`src/rtl/adc045_pkg.sv`:
```
// Shared definitions for the ADC045 device-side emulator: opcodes, config
// field positions, sequencer states and the data-rate period multiplier.
package adc045_pkg;

   localparam logic [7:0] OP_RESET = 8'h06;
   localparam logic [7:0] OP_RDATA = 8'h12;
   localparam logic [7:0] OP_RREG  = 8'h20;
   localparam logic [7:0] OP_WREG  = 8'h40;

   localparam int CFG_W    = 14;
   localparam int SAMPLE_W = 24;

   localparam int POL_B     = 13;
   localparam int GAIN_MSB  = 12;
   localparam int GAIN_LSB  = 10;
   localparam int REF_B     = 9;
   localparam int MODE_B    = 8;
   localparam int DR_MSB    = 7;
   localparam int DR_LSB    = 6;
   localparam int T1_MSB    = 5;
   localparam int T1_LSB    = 4;
   localparam int SCALE_B   = 3;
   localparam int BUF_DIS_B = 2;
   localparam int T2_MSB    = 1;
   localparam int T2_LSB    = 0;

   typedef enum logic [2:0] {
      ST_IDLE,
      ST_CMD,
      ST_WR,
      ST_RD_SHIFT,
      ST_DONE
   } spi_state_t;

   function automatic int unsigned dr_mult(input logic [1:0] dr);
      case (dr)
         2'b00:   return 1;
         2'b01:   return 4;
         2'b10:   return 16;
         default: return 64;
      endcase
   endfunction

   // Field-wise copy so every defined config bit position is explicit.
   function automatic logic [CFG_W-1:0] cfg_from_word(input logic [CFG_W-1:0] w);
      logic [CFG_W-1:0] c;
      c = '0;
      c[POL_B]             = w[POL_B];
      c[GAIN_MSB:GAIN_LSB] = w[GAIN_MSB:GAIN_LSB];
      c[REF_B]             = w[REF_B];
      c[MODE_B]            = w[MODE_B];
      c[DR_MSB:DR_LSB]     = w[DR_MSB:DR_LSB];
      c[T1_MSB:T1_LSB]     = w[T1_MSB:T1_LSB];
      c[SCALE_B]           = w[SCALE_B];
      c[BUF_DIS_B]         = w[BUF_DIS_B];
      c[T2_MSB:T2_LSB]     = w[T2_MSB:T2_LSB];
      return c;
   endfunction

endpackage

```
`src/rtl/adc045_spi_sync.sv`:
```
// 3-FF synchronizers for the asynchronous SPI pins, with single-cycle
// SCLK rise/fall and CS fall/rise pulses aligned to the synchronized DIN.
module adc045_spi_sync (
   input  logic clk,
   input  logic rst,
   input  logic sclk,
   input  logic cs,
   input  logic din,
   output logic sclk_rise,
   output logic sclk_fall,
   output logic cs_fall,
   output logic cs_rise,
   output logic din_s
);

   logic [3:0] sclk_q;
   logic [3:0] cs_q;
   logic [2:0] din_q;

   always_ff @(posedge clk) begin
      if (rst) begin
         sclk_q <= '0;
         cs_q   <= '1;
         din_q  <= '0;
      end else begin
         sclk_q <= {sclk_q[2:0], sclk};
         cs_q   <= {cs_q[2:0], cs};
         din_q  <= {din_q[1:0], din};
      end
   end

   // Stage 3 is the synchronized value; stage 4 only serves edge detection.
   assign sclk_rise = sclk_q[2] & ~sclk_q[3];
   assign sclk_fall = ~sclk_q[2] & sclk_q[3];
   assign cs_fall   = ~cs_q[2] & cs_q[3];
   assign cs_rise   = cs_q[2] & ~cs_q[3];
   assign din_s     = din_q[2];

endmodule

```
`src/rtl/adc045_emu.sv`:
```
// ADC045 device-side emulator: SPI command slave, conversion timer and DRDY.
// Define ADC045_EMU_RAMP_EN to replace ch0_i/ch1_i with internal ramp counters.
module adc045_emu #(
   parameter int CONV_DIV = 1000,
   parameter int CMD_W    = 8
) (
   input  logic        clk,
   input  logic        rst,
   input  logic        SCLK,
   input  logic        CS,
   input  logic        DIN,
   output logic        DOUT,
   output logic        DRDY,
   input  logic        nRST,
   input  logic        START,
   input  logic [23:0] ch0_i,
   input  logic [23:0] ch1_i,
   output logic [13:0] cfg_o,
   output logic        conv_o,
   output logic        ch_o
);
   import adc045_pkg::*;

   localparam logic [4:0] CMD_LAST = 5'(CMD_W - 1);

   logic                dev_rst;
   logic [1:0]          nrst_q;
   logic                sclk_rise, sclk_fall, cs_fall, cs_rise, din_s;
   spi_state_t          state, state_nxt;
   logic [4:0]          bit_cnt, out_last;
   logic [12:0]         sh_in;
   logic [CFG_W-1:0]    sh_nxt;
   logic [SAMPLE_W-1:0] out_sr, data_reg, raw0, raw1, raw, sample;
   logic [CFG_W-1:0]    cfg;
   logic                dout_q, rd_is_data, rd_busy;
   logic                drdy_q, drdy_pend;
   logic                ld_rreg, ld_rdata, cfg_we, op_reset, bit_clr;
   logic [31:0]         timer, period;
   logic                tmr_clr, conv_hit, conv_q, ch_q, ch_next, cur_ch;

   always_ff @(posedge clk) begin
      if (rst) nrst_q <= '0;
      else     nrst_q <= {nrst_q[0], nRST};
   end
   assign dev_rst = rst | ~nrst_q[1];

   adc045_spi_sync u_sync (
      .clk       (clk),
      .rst       (rst),
      .sclk      (SCLK),
      .cs        (CS),
      .din       (DIN),
      .sclk_rise (sclk_rise),
      .sclk_fall (sclk_fall),
      .cs_fall   (cs_fall),
      .cs_rise   (cs_rise),
      .din_s     (din_s)
   );

   assign sh_nxt = {sh_in, din_s};

   always_ff @(posedge clk) begin
      if (dev_rst) state <= ST_IDLE;
      else         state <= state_nxt;
   end

   always_comb begin
      state_nxt = state;
      ld_rreg   = 1'b0;
      ld_rdata  = 1'b0;
      cfg_we    = 1'b0;
      op_reset  = 1'b0;
      bit_clr   = 1'b0;
      if (cs_rise) begin
         state_nxt = ST_IDLE;
      end else begin
         case (state)
            ST_IDLE: if (cs_fall) state_nxt = ST_CMD;
            ST_CMD: begin
               if (sclk_rise && bit_cnt == CMD_LAST) begin
                  bit_clr = 1'b1;
                  case (sh_nxt[CMD_W-1:0])
                     OP_RESET: begin op_reset = 1'b1; state_nxt = ST_DONE; end
                     OP_RDATA: begin ld_rdata = 1'b1; state_nxt = ST_RD_SHIFT; end
                     OP_RREG:  begin ld_rreg  = 1'b1; state_nxt = ST_RD_SHIFT; end
                     OP_WREG:  state_nxt = ST_WR;
                     default:  state_nxt = ST_DONE;
                  endcase
               end
            end
            ST_WR: begin
               if (sclk_rise && bit_cnt == 5'd15) begin
                  cfg_we    = 1'b1;
                  state_nxt = ST_DONE;
               end
            end
            ST_RD_SHIFT: if (sclk_fall && bit_cnt == out_last) state_nxt = ST_DONE;
            ST_DONE: state_nxt = ST_DONE;
            default: state_nxt = ST_IDLE;
         endcase
      end
   end

   assign rd_busy = (state == ST_RD_SHIFT) && rd_is_data;

   // Shift path: words are left-aligned in out_sr so the MSB is always bit 23.
   always_ff @(posedge clk) begin
      if (dev_rst) begin
         bit_cnt    <= '0;
         sh_in      <= '0;
         out_sr     <= '0;
         out_last   <= '0;
         rd_is_data <= 1'b0;
         dout_q     <= 1'b0;
         cfg        <= '0;
      end else begin
         if (cs_fall || bit_clr)
            bit_cnt <= '0;
         else if ((sclk_rise && (state == ST_CMD || state == ST_WR)) ||
                  (sclk_fall && state == ST_RD_SHIFT))
            bit_cnt <= bit_cnt + 5'd1;

         if (sclk_rise) sh_in <= sh_nxt[12:0];

         if (cs_rise)        dout_q <= 1'b0;
         else if (sclk_fall) dout_q <= (state == ST_RD_SHIFT) ? out_sr[SAMPLE_W-1] : 1'b0;

         if (ld_rreg) begin
            out_sr     <= {2'b00, cfg, 8'h00};
            out_last   <= 5'd15;
            rd_is_data <= 1'b0;
         end else if (ld_rdata) begin
            out_sr     <= data_reg;
            out_last   <= 5'd23;
            rd_is_data <= 1'b1;
         end else if (sclk_fall && state == ST_RD_SHIFT) begin
            out_sr <= {out_sr[SAMPLE_W-2:0], 1'b0};
         end

         if (op_reset)    cfg <= '0;
         else if (cfg_we) cfg <= cfg_from_word(sh_nxt);
      end
   end

`ifdef ADC045_EMU_RAMP_EN
   logic [SAMPLE_W-1:0] ramp0, ramp1;
   always_ff @(posedge clk) begin
      if (dev_rst) begin
         ramp0 <= '0;
         ramp1 <= '0;
      end else if (conv_hit) begin
         ramp0 <= ramp0 + 24'd1;
         ramp1 <= ramp1 - 24'd1;
      end
   end
   assign raw0 = ramp0;
   assign raw1 = ramp1;
`else
   assign raw0 = ch0_i;
   assign raw1 = ch1_i;
`endif

   assign cur_ch = cfg[MODE_B] & ch_next;
   assign raw    = cur_ch ? raw1 : raw0;
   // Negation saturates so full-scale negative maps to full-scale positive.
   assign sample = !cfg[POL_B] ? raw :
                   (raw == 24'h800000) ? 24'h7FFFFF : (~raw + 24'd1);

   assign period   = 32'(CONV_DIV) * dr_mult(cfg[DR_MSB:DR_LSB]);
   assign tmr_clr  = !START || op_reset ||
                     (cfg_we && (sh_nxt[DR_MSB:DR_LSB] != cfg[DR_MSB:DR_LSB]));
   assign conv_hit = !tmr_clr && (timer == period - 32'd1);

   always_ff @(posedge clk) begin
      if (dev_rst) begin
         timer     <= '0;
         ch_next   <= 1'b0;
         conv_q    <= 1'b0;
         ch_q      <= 1'b0;
         data_reg  <= '0;
         drdy_q    <= 1'b1;
         drdy_pend <= 1'b0;
      end else begin
         conv_q <= conv_hit;
         if (tmr_clr) begin
            timer   <= '0;
            ch_next <= 1'b0;
         end else if (conv_hit) begin
            timer   <= '0;
            ch_next <= cfg[MODE_B] & ~ch_next;
         end else begin
            timer <= timer + 32'd1;
         end

         if (conv_hit) begin
            data_reg <= sample;
            ch_q     <= cur_ch;
         end

         // A conversion during an RDATA shift defers DRDY until CS rises.
         if (conv_hit && rd_busy && !cs_rise) drdy_pend <= 1'b1;
         else if (cs_rise)                    drdy_pend <= 1'b0;

         if (conv_hit && (!rd_busy || cs_rise))             drdy_q <= 1'b0;
         else if (cs_rise && drdy_pend)                     drdy_q <= 1'b0;
         else if (sclk_fall && rd_busy && bit_cnt == 5'd0)  drdy_q <= 1'b1;
      end
   end

   assign DOUT   = dout_q & ~CS;
   assign DRDY   = drdy_q;
   assign cfg_o  = cfg;
   assign conv_o = conv_q;
   assign ch_o   = ch_q;

endmodule

```
`config.mk`:
```
export PLATFORM = asap7
export DESIGN_NAME = adc045_emu
export DESIGN_NICKNAME = d
export VERILOG_FILES = /design/src/rtl/adc045_pkg.sv /design/src/rtl/adc045_spi_sync.sv /design/src/rtl/adc045_emu.sv
export SDC_FILE = /design/constraint.sdc
export NUM_CORES = 1
export LEC_CHECK = 0
export BUFFER_PORTS_ARGS = -buffer_cell BUFx2_ASAP7_75t_R
export CAP_MARGIN = 15
export CORE_ASPECT_RATIO = 0.9
export CORE_MARGIN = 1
export CORE_UTILIZATION = 55
export CORNER = TC
export DETAILED_ROUTE_END_ITERATION = 8
export GPL_ROUTABILITY_DRIVEN = 0
export GPL_TIMING_DRIVEN = 0
export MAX_ROUTING_LAYER = M5
export PLACE_DENSITY_LB_ADDON = 0.1
export REMOVE_ABC_BUFFERS = 1
export SLEW_MARGIN = 10
export SYNTH_ARGS = -nofsm -noshare
export SYNTH_HDL_FRONTEND = slang
export SYNTH_HIERARCHICAL = 1
export SYNTH_MINIMUM_KEEP_SIZE = 0
export SYNTH_SLANG_ARGS = --single-unit
```
`constraint.sdc`:
```
# times in ps, capacitances in fF
create_clock -name clk -period 370 [get_ports clk]
set_input_delay 18.5 -clock clk [delete_from_list [all_inputs] [get_ports clk]]
set_output_delay 18.5 -clock clk [all_outputs]
set_load 1 [all_outputs]
```
== Word-level counts from Yosys, hierarchy flattened ==
Cells that the tools add are included.

* Output and inout bits: 18
* Word-level logic and storage cells: 140
* Register bits: 139
* Input port bits: 55

* Bitwise logic cells: 16
* Multiplexer cells: 39
* Multipliers: 1
* Equal/unequal tests: 20
* Reduce and logical (&&, ||, !) cells: 40
* $add $sub $neg: 4

{| class="wikitable"
|+ Operators with widths
! operator !! number
|-
| $mux 24 || 5
|-
| $add 32x1->32 const B || 1
|-
| $eq 32x32->1 || 1
|-
| $mul 7x32->29 const A || 1
|-
| $sub 32x1->32 const B || 1
|-
| $add 24x1->24 const B || 1
|-
| $eq 24x24->1 const B || 1
|-
| $mux 1 || 24
|-
| $not 24->24 || 1
|-
| $mux 22 || 1
|-
| $pmux 7 s3 || 1
|-
| $pmux 3 s5 || 1
|-
| $logic_and 1x1->1 || 14
|-
| $mux 3 || 4
|-
| $reduce_or 2->1 || 6
|-
| $eq 8x3->1 const B || 1
|-
| $eq 8x5->1 const B || 1
|-
| $eq 8x6->1 const B || 1
|-
| $eq 8x7->1 const B || 1
|-
| $mux 4 || 2
|-
| $ne 2x2->1 const B || 4
|-
| $and 1x1->1 || 7
|-
| $not 1->1 || 7
|-
| $eq 3x2->1 const B || 2
|-
| 20 further kinds || 31
|}

== Depth between registers and ports, before layout ==
Gate-level depths: netlist of run 1.

* Depth in word-level cells: 13
* Depth in mapped cells: 12
* Gate-level depth less buffers: 9

== Hierarchy ==
Netlist of run 1, hierarchy kept.

{| class="wikitable"
|+ By module, submodules not included
! module !! sequential area each (um^2) !! cells each !! area an instance (um^2) !! instances
|-
| adc045_emu || 36.742 || 857 || 105.778 || 1
|-
| adc045_spi_sync || 3.208 || 31 || 5.147 || 1
|}

== Least setup slack after synthesis of run 1 ==
No wires, ideal clock.

* Kind: flip-flop to flip-flop
* Start: register timer[3]
* End: register timer[31]
* Arrival time: 403.9 ps
* Required time: 355.2 ps
* Setup time: 14.8 ps
* Period minus slack after synthesis: 418.7 ps
* Buffers on the path: 0
* Slack: -48.7 ps
* Cell stages (with the launch flop): 8
* Path through: DFFHQNx1 > OR5x1 > OR5x1 > OR3x1 > OR4x1 > OR5x1 > XOR2x2 > AND2x4

* Longest elaborated chain between the ends: 3
* Elaborated cells between the ends (all ways): 4
* Classes of those cells: add/sub: 1; eq/ne: 1; reduce/logical: 2

{| class="wikitable"
|+ Ends and longest elaborated chain
! what !! RTL line !! source
|-
| start, declared || adc045_emu.sv:38 || <nowiki>logic [31:0] timer, period;</nowiki>
|-
| start signal, assigned || adc045_emu.sv:192 || <nowiki>timer <= timer + 32'd1;</nowiki>
|-
| parallel branches: the longest is 3 deep, another holds $add 32x1->32 || n/a ||
|}

Several ways; the timed one is not identified.
A chain may end at the register's enable or synchronous reset.

== Final worst setup path of run 1 ==
* Start: register timer[4]
* End: register timer[31]

Same word-level chain as after synthesis.

==> results of run 1 <==
## routing by layer
metal / vias up / wire length, um / track usage, %
M6: 0 / 0 / -
M2: 4563 / 957 / 27.4
M7: - / 0 / -
M4: 77 / 225 / 2.52
M1: 3325 / - / -
M3: 521 / 1110 / 20.6
M5: 0 / 69 / 2.70
## power groups by stage
stage / logic [uW] / registers (uW) / clock network (uW)
after floorplan: 26.2 / 457 / 0
after global placement: 41.1 / 457 / 0
after detailed placement: 42.1 / 457 / 0
after CTS: 46.8 / 443 / 450
after global routing: 50.6 / 442 / 466
final: 48.8 / 443 / 447
## per-stage QoR
stage | setup WS (ps) | cells | hold slack, ps | TNS, ps
after detailed placement | -202 | 1011 | 40.9 | -10270
after global placement | -203 | 1006 | 40.8 | -13229
final | -5.76 | 1123 | 3.61 | -42.7
after global routing | -13.7 | 1123 | 0.167 | -153
after floorplan | -152 | 836 | 14.0 | -8266
after CTS | -10.7 | 1104 | 0.560 | -19.0
## cells in the mapped netlist, drive strengths merged (3+ instances only)
library cell,instances,area (um2)
NAND2,126,11.0
NAND3,3,0.481
NOR2,39,3.41
OA21,30,3.06
AOI211,4,0.700
AND4,15,1.53
OR5,7,0.816
DFFHQN,137,39.9
AO21,46,4.02
OAI21,16,1.87
OR2,30,2.71
AOI21,18,2.10
INV,76,3.43
AND2,51,4.64
XOR2,19,3.05
OR3,30,2.62
OA211,97,11.3
XNOR2,16,2.57
OR4,21,2.14
AND5,9,1.05
AND3,39,3.41
BUF,52,3.86
## final timing paths
kind / cells past startpoint / start / slack [ps] / endpoint
worst min-delay path: 5 / ch1_i[0] / 4 / data_reg[0]$_SDFFE_PP0P_
worst max register to register: 7 / timer[4]$_SDFF_PP0_ / -6 / timer[31]$_SDFF_PP0_
worst max-delay path: 7 / timer[4]$_SDFF_PP0_ / -6 / timer[31]$_SDFF_PP0_
worst min register to register: 1 / u_sync/din_q[1]$_SDFF_PP0_ / 46 / u_sync/din_q[2]$_SDFF_PP0_
## tightest hold or removal path: stages
cell and delay (ps):
BUFx2 16, AND2x2 20, AOI21x1 9, AND3x1 26, AOI211x1 11
## repair_timing
action | in CTS | in global routing
hold endpoints to repair | 16 | 1
pin swaps | 16 | 30
setup buffers | 35 | 16
gates resized for setup | 36 | 13
hold buffers | 17 | 1
setup endpoints to repair | 100 | 53
gates cloned | 9 | 2
## final cells by class
| type | instances | area, um2 |
|---|---|---|
| inverter | 76 | 3.46 |
| sequential | 137 | 40.1 |
| tap | 98 | 2.86 |
| timing repair buffer | 150 | 13.3 |
| multi-input combinational | 630 | 65.8 |
| clock inverter | 11 | 1.21 |
| clock buffer | 21 | 4.29 |
| fill | 1040 | 66.3 |
## cell families after synthesis
kind of cell,Yosys count
AOI/OAI and AO/OA,217
xor gates and xnor gates,35
buffers and inverters,128
DFF,137
and+or+nand+nor,371
==> impl_metrics.py, run 1 <==
metrics = {
    "cts": {
        "clk_latency_ps": 85,
        "path_clk_slew_ps": 17,
        "clockBufferDepth": 2,
        "htreeDepth": 4,
        "cts-buffers-inserted": 17,
        "cts_tree": "done",
        "cts-root-buf": "BUFx4",
        "clock_sinks": 137,
    },
    "synth": {
        "synth_xor_area_share_pct": 5.06,
        "synth_simple_gate_area_share_pct": 30.7,
        "synthCells": 888,
        "seq_area_frac_synth_pct": 36.0,
        "ys_warn_count": 33,
        "post_synth.cell_area_avg_um2": 0.125,
        "postSynth.asyncResetShare_pct": 0,
        "synthAdderAreaFrac_pct": 0,
        "synth_comb_area_leader": "simple AND/OR/NAND/NOR gates",
        "synth-compound-area-share_pct": 21.7,
        "synth_cell_type_count": 32,
        "dominantRegCellSynth": "DFFHQNx1",
        "netlist_area_um2": 111,
        "ys_seq_elements": 137,
    },
    "timing": {
        "setup_slack_ps": -5.76,
        "skew_ps": 6.38,
        "worst_slew_pin_slew_ps": 170,
        "hold_violations": 0,
        "rsz0062_at_grt": "yes",
        "timing.fmax_mhz": 2660,
        "fin_crit_sh_pct": 102,
        "drv_slew": 0,
        "setup_viol": 15,
        "slew_headroom_pct": 46.9,
        "period_needed_ps": 376,
    },
    "setup_path": {
        "crit_family": "simple AND/OR/NAND/NOR gates",
        "crit_fanout": 5,
        "cp_slowest_cell": "OR5x1",
        "crit_arrival_ps": 447,
        "startpoint_type": "register",
        "cpPeakStageDelay_ps": 63,
        "worstPathCellList": "OR5x1 -> OR5x1 -> OR3x1 -> OR4x1 -> OR5x1 -> XOR2x2 -> AND2x4",
        "path_buf_inv": 0,
        "cp_common_cell": "OR5x1",
        "end_kind": "register",
        "required_ps": 442,
        "path_class": "reg2reg",
    },
    "run": {
        "drv_cap": 0,
    },
    "cells_and_area": {
        "nNetsFinal": 1067,
        "layout_commonest_cell": "DFFHQNx1",
        "postLayoutCoreUtil_pct": 66.4,
        "fin_area_um2": 131,
        "largest_reg_flops": 32,
        "layout_common_cells": "130 x DFFHQNx1, 117 x NAND2x1, 97 x OA211x2",
        "areaGrowthSynthToFinish_pct": 18.0,
        "antenna_cells": 0,
        "drive_gt1_share_pct": 45.1,
    },
    "place": {
        "hpwl_um": 1540,
        "port_buffers": 72,
        "placed_area_um2": 116,
    },
    "route": {
        "drt_pass1_iterations": 6,
        "wl_per_cell_um": 2.10,
        "detail-route-antenna-nets": 0,
        "avgViaCountPerCell": 7.56,
        "routed_wl_um": 2360,
        "num_vias": 8486,
        "drtIter0Drc": 221,
        "drc_errors": 0,
    },
    "floorplan": {
        "rows": 49,
        "dieArea_um2": 263,
        "fp.dieW_um": 17.0,
        "core-area_um2": 197,
        "ios": 73,
        "initial_core_util_pct": 56.3,
        "die_y_um": 15.5,
    },
    "grt": {
        "first_global_vias": 7850,
        "grt_first_pass_wirelength_um": 3750,
        "grt_max_degree": 29,
        "grt_overflow_total": 0,
        "grt_usage_pct": 14.2,
    },
    "power_and_ir_drop": {
        "p_clk_share_pct": 47.6,
        "internal_power_uw": 725,
        "combPwrFrac_pct": 5.2,
        "power.total_uw": 938,
        "p_leak_uw": 0.140,
        "power.switching_uw": 213,
        "sw_frac_of_total_pct": 22.7,
        "irDropWorstVdd_mv": 3.62,
        "seqPwrFrac_pct": 47.2,
        "power_density_nw_per_um2": 7170,
    },
    "outcome": {
        "violations": "setup timing",
        "status": "finished, violations left",
    },
    "hold_path": {
        "holdCritPathClass": "in2reg",
    },
}
Note: power is estimated with default switching activity, not from simulation.
==> inputs of run 2 (changes only) <==
--- a/config.mk
+++ b/config.mk
@@ -14,9 +14,7 @@
 export DETAILED_ROUTE_END_ITERATION = 8
 export GPL_ROUTABILITY_DRIVEN = 0
 export GPL_TIMING_DRIVEN = 0
-export MAX_ROUTING_LAYER = M5
 export PLACE_DENSITY_LB_ADDON = 0.1
-export REMOVE_ABC_BUFFERS = 1
 export SLEW_MARGIN = 10
 export SYNTH_ARGS = -nofsm -noshare
 export SYNTH_HDL_FRONTEND = slang
==> run 2 against run 1 <==
  * The run still ends with setup timing unresolved
  * Hold slack worse by 0.76 ps
  * Maximum frequency up 1.1%
  * Core utilization up 0.99 points
  * Die area unchanged
  * Clock-buffer cell count unchanged
  * Highest routed layer unchanged
==> impl_metrics.py, run 2 (same netlist as run 1, synthesis figures left out) <==
metrics = {
    "outcome": {
        "status": "finished, violations left",
        "violations": "setup timing",
    },
    "timing": {
        "setup_viol": 12,
        "slew_headroom_pct": 72.0,
        "setup_tns_ps": -9.70,
        "rsz0062_at_grt": "yes",
        "period_needed_ps": 372,
        "timing.fmax_mhz": 2690,
        "skew_ps": 6.40,
        "worst_slew_pin_slew_ps": 89.7,
        "hold_violations": 0,
        "fin_crit_sh_pct": 100,
        "drv_slew": 0,
        "setup_slack_ps": -1.50,
    },
    "grt": {
        "grt_use_m2_pct": 27.6,
        "use_m3_pct": 20.8,
        "grt_usage_pct": 11.0,
        "grt_overflow_total": 0,
        "gr-max-usage-layer": "M2",
        "grt_max_degree": 17,
        "first_global_vias": 7575,
        "gr-usage-m4_pct": 2.72,
        "grt_first_pass_wirelength_um": 3740,
    },
    "setup_path": {
        "crit_arrival_ps": 448,
        "startpoint": "u_sync/sclk_q[2]$_SDFF_PP0_",
        "required_ps": 446,
        "reg2reg_from": "u_sync/sclk_q[2]$_SDFF_PP0_",
        "worstPathCellList": "INVx1 -> AND2x2 -> NAND3x1 -> OR5x1 -> BUFx3 -> OR3x1 -> NAND2x1 -> OR4x1 -> BUFx6f -> BUFx6f -> NAND2x1 -> OA211x2",
        "startpoint_type": "register",
        "rrSetupSlack_ps": -2,
        "r2r_cells": 12,
        "endpoint": "data_reg[16]$_SDFFE_PP0P_",
        "cpPeakStageDelay_ps": 55,
        "r2r_end": "data_reg[16]$_SDFFE_PP0P_",
        "path_class": "reg2reg",
        "cp_slowest_cell": "DFFHQNx1",
        "crit_fanout": 10,
        "end_kind": "register",
    },
    "cells_and_area": {
        "fin_area_um2": 133,
        "nNetsFinal": 1095,
        "areaGrowthSynthToFinish_pct": 19.8,
        "antenna_cells": 0,
        "layout_commonest_cell": "DFFHQNx1",
        "layout_common_cells": "134 x DFFHQNx1, 122 x NAND2x1, 121 x BUFx2",
        "largest_reg_flops": 32,
        "n_fill_cell": 1080,
        "multi_input_area_um2": 64.1,
        "regArea_um2": 40.0,
        "drive_gt1_share_pct": 45.3,
    },
    "floorplan": {
        "initial_core_util_pct": 56.3,
        "rows": 49,
        "dieArea_um2": 263,
        "ios": 73,
        "die_y_um": 15.5,
        "core-area_um2": 197,
        "fp.dieW_um": 17.0,
    },
    "route": {
        "drtIter0Drc": 244,
        "detail-route-antenna-nets": 0,
        "drc_errors": 0,
        "routed_wl_um": 2360,
        "drt_pass1_iterations": 4,
        "num_vias": 8440,
        "wl_per_cell_um": 2.05,
        "avgViaCountPerCell": 7.34,
    },
    "place": {
        "placed_area_um2": 119,
        "hpwl_um": 1680,
        "port_buffers": 72,
    },
    "cts": {
        "cts-root-buf": "BUFx4",
        "clock_sinks": 137,
        "clockBufferDepth": 2,
        "htreeDepth": 4,
        "cts-buffers-inserted": 17,
        "clk_latency_ps": 86,
        "cts_tree": "done",
        "path_clk_slew_ps": 16,
    },
    "synth": {
        "syn_nets": 943,
    },
    "power_and_ir_drop": {
        "power_density_nw_per_um2": 7600,
        "p_leak_uw": 0.143,
        "irDropWorstVdd_mv": 5.62,
    },
    "hold_path": {
        "holdCritPathClass": "in2reg",
    },
    "run": {
        "drv_cap": 0,
    },
}
[run 2: cell types whose count changed in the layout (fill, tap and decap cells not counted), moves of 4 or more]
cell and change:
BUFx2 +28, NAND2x2 -8, NAND2x1 +5, BUFx3 +4, BUFx6f +4, DFFHQNx1 +4, DFFHQNx2 -4, INVx3 -4
[run 2: worst min path at each step]
stage	depth (start not counted)	end	from
after floorplan	1	nrst_q[1]$_SDFF_PP0_	rst
after global placement	2	nrst_q[1]$_SDFF_PP0_	rst
after detailed placement	2	nrst_q[1]$_SDFF_PP0_	rst
after CTS	5	u_sync/din_q[0]$_SDFF_PP0_	DIN
after global routing	5	u_sync/sclk_q[0]$_SDFF_PP0_	SCLK
final	5	u_sync/sclk_q[0]$_SDFF_PP0_	SCLK
[run 2: timing repair]
item | 4_1_cts | 5_1_grt
pin swaps | 12 | 11
cloned | 3 | 0
setup endpoints to repair | 82 | 77
hold buffers | 17 | 1
setup buffers | 31 | 10
endpoints found under the hold margin | 14 | 1
gates resized for setup | 32 | 16
[run 2: worst max-delay path, delay by kind of cell (launching register included)]
kind            cells  cell delay (ps)
compound gates      1               35
flops               1               55
buf+inv             4               88
simple gates        7              179
[run 2: cell type report]
cell class / count / share of cell area [%]
inverter: 76 / 2.59
multi-input combinational: 623 / 48.2
tap: 98 / 2.15
timing repair buffer: 134 / 8.01
clock buffer: 21 / 3.85
sequential: 137 / 30.1
clock inverter: 10 / 1.29
buffer: 51 / 3.76
[run 2: metal layers]
layer	share of wire [%]	wire, um	vias to the layer above
M6	0	0	0
M3	47	1110	492
M2	40	953	4517
M5	2.5	59	0
M7	0	0	-
M4	10	239	59
M1	-	-	3372
[run 2: metrics by stage]
stage	hold WS, ps	util, %	worst slack (ps)	power (uW)	std cells
after floorplan	14.0	-	-40.5	485	888
after CTS	1.30	66.7	-9.71	1010	1140
final	2.85	67.4	-1.50	1010	1150
after global routing	0.0306	67.4	-11.7	1030	1150
after detailed placement	39.8	60.6	-62.7	500	1058
after global placement	40.2	60.6	-62.4	500	1058
[run 2: power breakdown]
| part | switching (uW) | leakage [uW] | total [uW] | internal (uW) |
|---|---|---|---|---|
| clock network | 205 | 0.00926 | 519 | 314 |
| registers | 0.998 | 0.0301 | 442 | 441 |
| logic | 21.0 | 0.103 | 48.6 | 27.5 |
==> inputs of run 3 (changes only) <==
--- a/config.mk
+++ b/config.mk
@@ -11,11 +11,13 @@
 export CORE_MARGIN = 1
 export CORE_UTILIZATION = 55
 export CORNER = TC
+export CTS_BUF_LIST = BUFx8_ASAP7_75t_R
 export DETAILED_ROUTE_END_ITERATION = 8
 export GPL_ROUTABILITY_DRIVEN = 0
 export GPL_TIMING_DRIVEN = 0
 export PLACE_DENSITY_LB_ADDON = 0.1
-export SLEW_MARGIN = 10
+export SETUP_SLACK_MARGIN = 40.0
+export SLEW_MARGIN = 20
 export SYNTH_ARGS = -nofsm -noshare
 export SYNTH_HDL_FRONTEND = slang
 export SYNTH_HIERARCHICAL = 1
==> run 3 against run 2 <==
  * Highest routed layer unchanged
  * Total power down 15%
  * Maximum frequency is 0.73% higher
  * The run now ends clean
  * Global-route usage is essentially flat
  * Die area is the same
  * Routed wire length is 1.1% higher
  * Clock skew is 0.43 ps higher
  * Worst setup slack improved by 2.7 ps
  * Sequential share of layout area shrank 0.49 points
==> impl_metrics.py, run 3 (same netlist as run 1, synthesis figures left out) <==
metrics = {
    "timing": {
        "fin_crit_sh_pct": 99.7,
        "timing.fmax_mhz": 2710,
        "worst_slew_pin_slew_ps": 96.5,
        "slew_headroom_pct": 69.8,
        "drv_slew": 0,
        "skew_ps": 6.84,
        "period_needed_ps": 369,
        "hold_violations": 0,
        "rsz0062_at_grt": "yes",
        "setup_tns_ps": 0,
        "setup_slack_ps": 1.21,
        "setup_viol": 0,
    },
    "floorplan": {
        "rows": 49,
        "initial_core_util_pct": 56.3,
        "fp.dieW_um": 17.0,
        "dieArea_um2": 263,
        "core-area_um2": 197,
        "die_y_um": 15.5,
        "ios": 73,
    },
    "setup_path": {
        "worstPathCellList": "INVx1 -> AND2x2 -> NAND3x1 -> OR5x1 -> OR5x2 -> BUFx6f -> OA211x2 -> AO21x1 -> OA211x2",
        "startpoint": "u_sync/sclk_q[2]$_SDFF_PP0_",
        "r2r_cells": 9,
        "end_kind": "register",
        "rrSetupSlack_ps": 1,
        "cp_common_cell": "OA211x2",
        "cp_slowest_cell": "OR5x2",
        "required_ps": 429,
        "cpPeakStageDelay_ps": 68,
        "reg2reg_from": "u_sync/sclk_q[2]$_SDFF_PP0_",
        "path_class": "reg2reg",
        "crit_fanout": 10,
        "r2r_end": "out_sr[9]$_SDFFE_PP0P_",
        "endpoint": "out_sr[9]$_SDFFE_PP0P_",
        "crit_arrival_ps": 428,
        "startpoint_type": "register",
    },
    "cts": {
        "cts_tree": "done",
        "path_clk_slew_ps": 16,
        "clockBufferDepth": 2,
        "htreeDepth": 4,
        "cts-root-buf": "BUFx8",
        "clock_sinks": 137,
        "clk_latency_ps": 66,
        "cts-buffers-inserted": 17,
    },
    "power_and_ir_drop": {
        "combPwrFrac_pct": 5.8,
        "seqPwrFrac_pct": 51.4,
        "sw_frac_of_total_pct": 24.1,
        "power.switching_uw": 207,
        "power_density_nw_per_um2": 6360,
        "p_clk_share_pct": 42.8,
        "p_leak_uw": 0.151,
        "internal_power_uw": 651,
        "irDropWorstVdd_mv": 3.60,
    },
    "hold_path": {
        "holdCritPathClass": "in2reg",
    },
    "route": {
        "wl_per_cell_um": 2.04,
        "wl_m3_um": 1150,
        "drt_pass1_iterations": 4,
        "wl_m2_um": 962,
        "wl_m4_um": 230,
        "drtIter0Drc": 230,
        "drc_errors": 0,
        "routed_wl_um": 2390,
        "avgViaCountPerCell": 7.26,
        "num_vias": 8498,
        "detail-route-antenna-nets": 0,
    },
    "place": {
        "pre_cts_ws_ps": -63.0,
        "hpwl_um": 1690,
        "port_buffers": 72,
    },
    "grt": {
        "grt_max_degree": 17,
        "first_global_vias": 7697,
        "grt_usage_pct": 11.0,
        "grt_first_pass_wirelength_um": 3760,
        "grt_overflow_total": 0,
    },
    "cells_and_area": {
        "areaGrowthSynthToFinish_pct": 21.8,
        "multi_input_area_um2": 64.9,
        "regArea_um2": 40.0,
        "largest_reg_flops": 32,
        "layout_common_cells": "134 x DFFHQNx1, 119 x NAND2x1, 105 x BUFx2",
        "n_fill_cell": 1073,
        "layout_commonest_cell": "DFFHQNx1",
        "antenna_cells": 0,
        "nNetsFinal": 1114,
        "drive_gt1_share_pct": 47.0,
    },
    "synth": {
        "syn_nets": 943,
    },
    "outcome": {
        "status": "completed",
    },
    "run": {
        "drv_cap": 0,
    },
}
[run 3: cell types whose count changed in the layout (fill, tap and decap cells not counted), moves of 3 or more]
cell and delta:
BUFx24 -4, BUFx6f +19, BUFx10 -16, BUFx12f +4, INVx4 +4, AND2x4 +6
BUFx3 +12, BUFx8 +18, NAND2x2 +3, BUFx2 -16, AND2x2 -6, INVx2 +5
NAND2x1 -3
[run 3: layer usage]
metal | vias to the layer above | track usage, % | share of wire [%]
M7 | - | 0 | 0
M6 | 0 | 0 | 0
M4 | 50 | 3.27 | 9.6
M3 | 499 | 21.4 | 48
M5 | 0 | 2.18 | 2.1
M2 | 4538 | 26.9 | 40
M1 | 3411 | - | -
[run 3: worst min path at each step]
| stage | cells after the start | slack (ps) | endpoint | startpoint |
|---|---|---|---|---|
| CTS | 4 | 0.3 | nrst_q[0]$_SDFF_PP0_ | rst |
| finish | 3 | 4 | u_sync/cs_q[0]$_SDFF_PP1_ | CS |
| global route | 3 | -0.3 | u_sync/cs_q[0]$_SDFF_PP1_ | CS |
| detailed placement | 2 | 40 | nrst_q[1]$_SDFF_PP0_ | rst |
| global placement | 2 | 41 | u_sync/sclk_q[0]$_SDFF_PP0_ | SCLK |
| floorplan | 1 | 14 | nrst_q[1]$_SDFF_PP0_ | rst |
[run 3: stage by stage]
step	hold WS (ps)	cell area, um2	std cells	utilization (%)	total power, uW
floorplan	14.0	112	888	-	485
global placement	40.8	120	1058	61.0	500
detailed placement	40.2	120	1058	61.0	501
CTS	0.307	133	1153	67.5	859
global route	-0.333	135	1170	68.5	877
finish	3.93	135	1170	68.5	859
[run 3: area by class of cell]
| class | instances | area share (%) |
|---|---|---|
| flip-flops and latches | 137 | 29.6 |
| well taps | 98 | 2.12 |
| inverters | 76 | 2.56 |
| multi-input cells | 623 | 48.0 |
| clock inverters | 14 | 1.05 |
| clock buffers | 18 | 2.33 |
| repair buffers | 152 | 9.84 |
| plain buffers | 52 | 4.48 |
[run 3: worst max-delay path, delay by kind of cell (launching register included)]
family                 cells  cell delay [ps]
flip-flops                 1               60
AO/OA/AOI/OAI              3               88
AND/OR/NAND/NOR            4              165
buffers and inverters      2               49
[run 3: repair_timing]
item                                   in CTS  in global routing
resized for setup                          72                 14
setup buffers                              46                 13
endpoints found under the hold margin      10                  1
hold buffers                                9                  1
cloned                                      8                  3
pin swaps                                  37                 38
setup endpoints to repair                  98                 94
[run 3: power by group through the flow]
stage	Combinational (uW)	Clock [uW]	Sequential, uW
3_5_place_dp	43.9	0	457
5_1_grt	52.3	384	440
6_report	50.1	367	441
4_1_cts	48.4	369	442
2_1_floorplan	28.8	0	457
3_3_place_gp	43.7	0	457
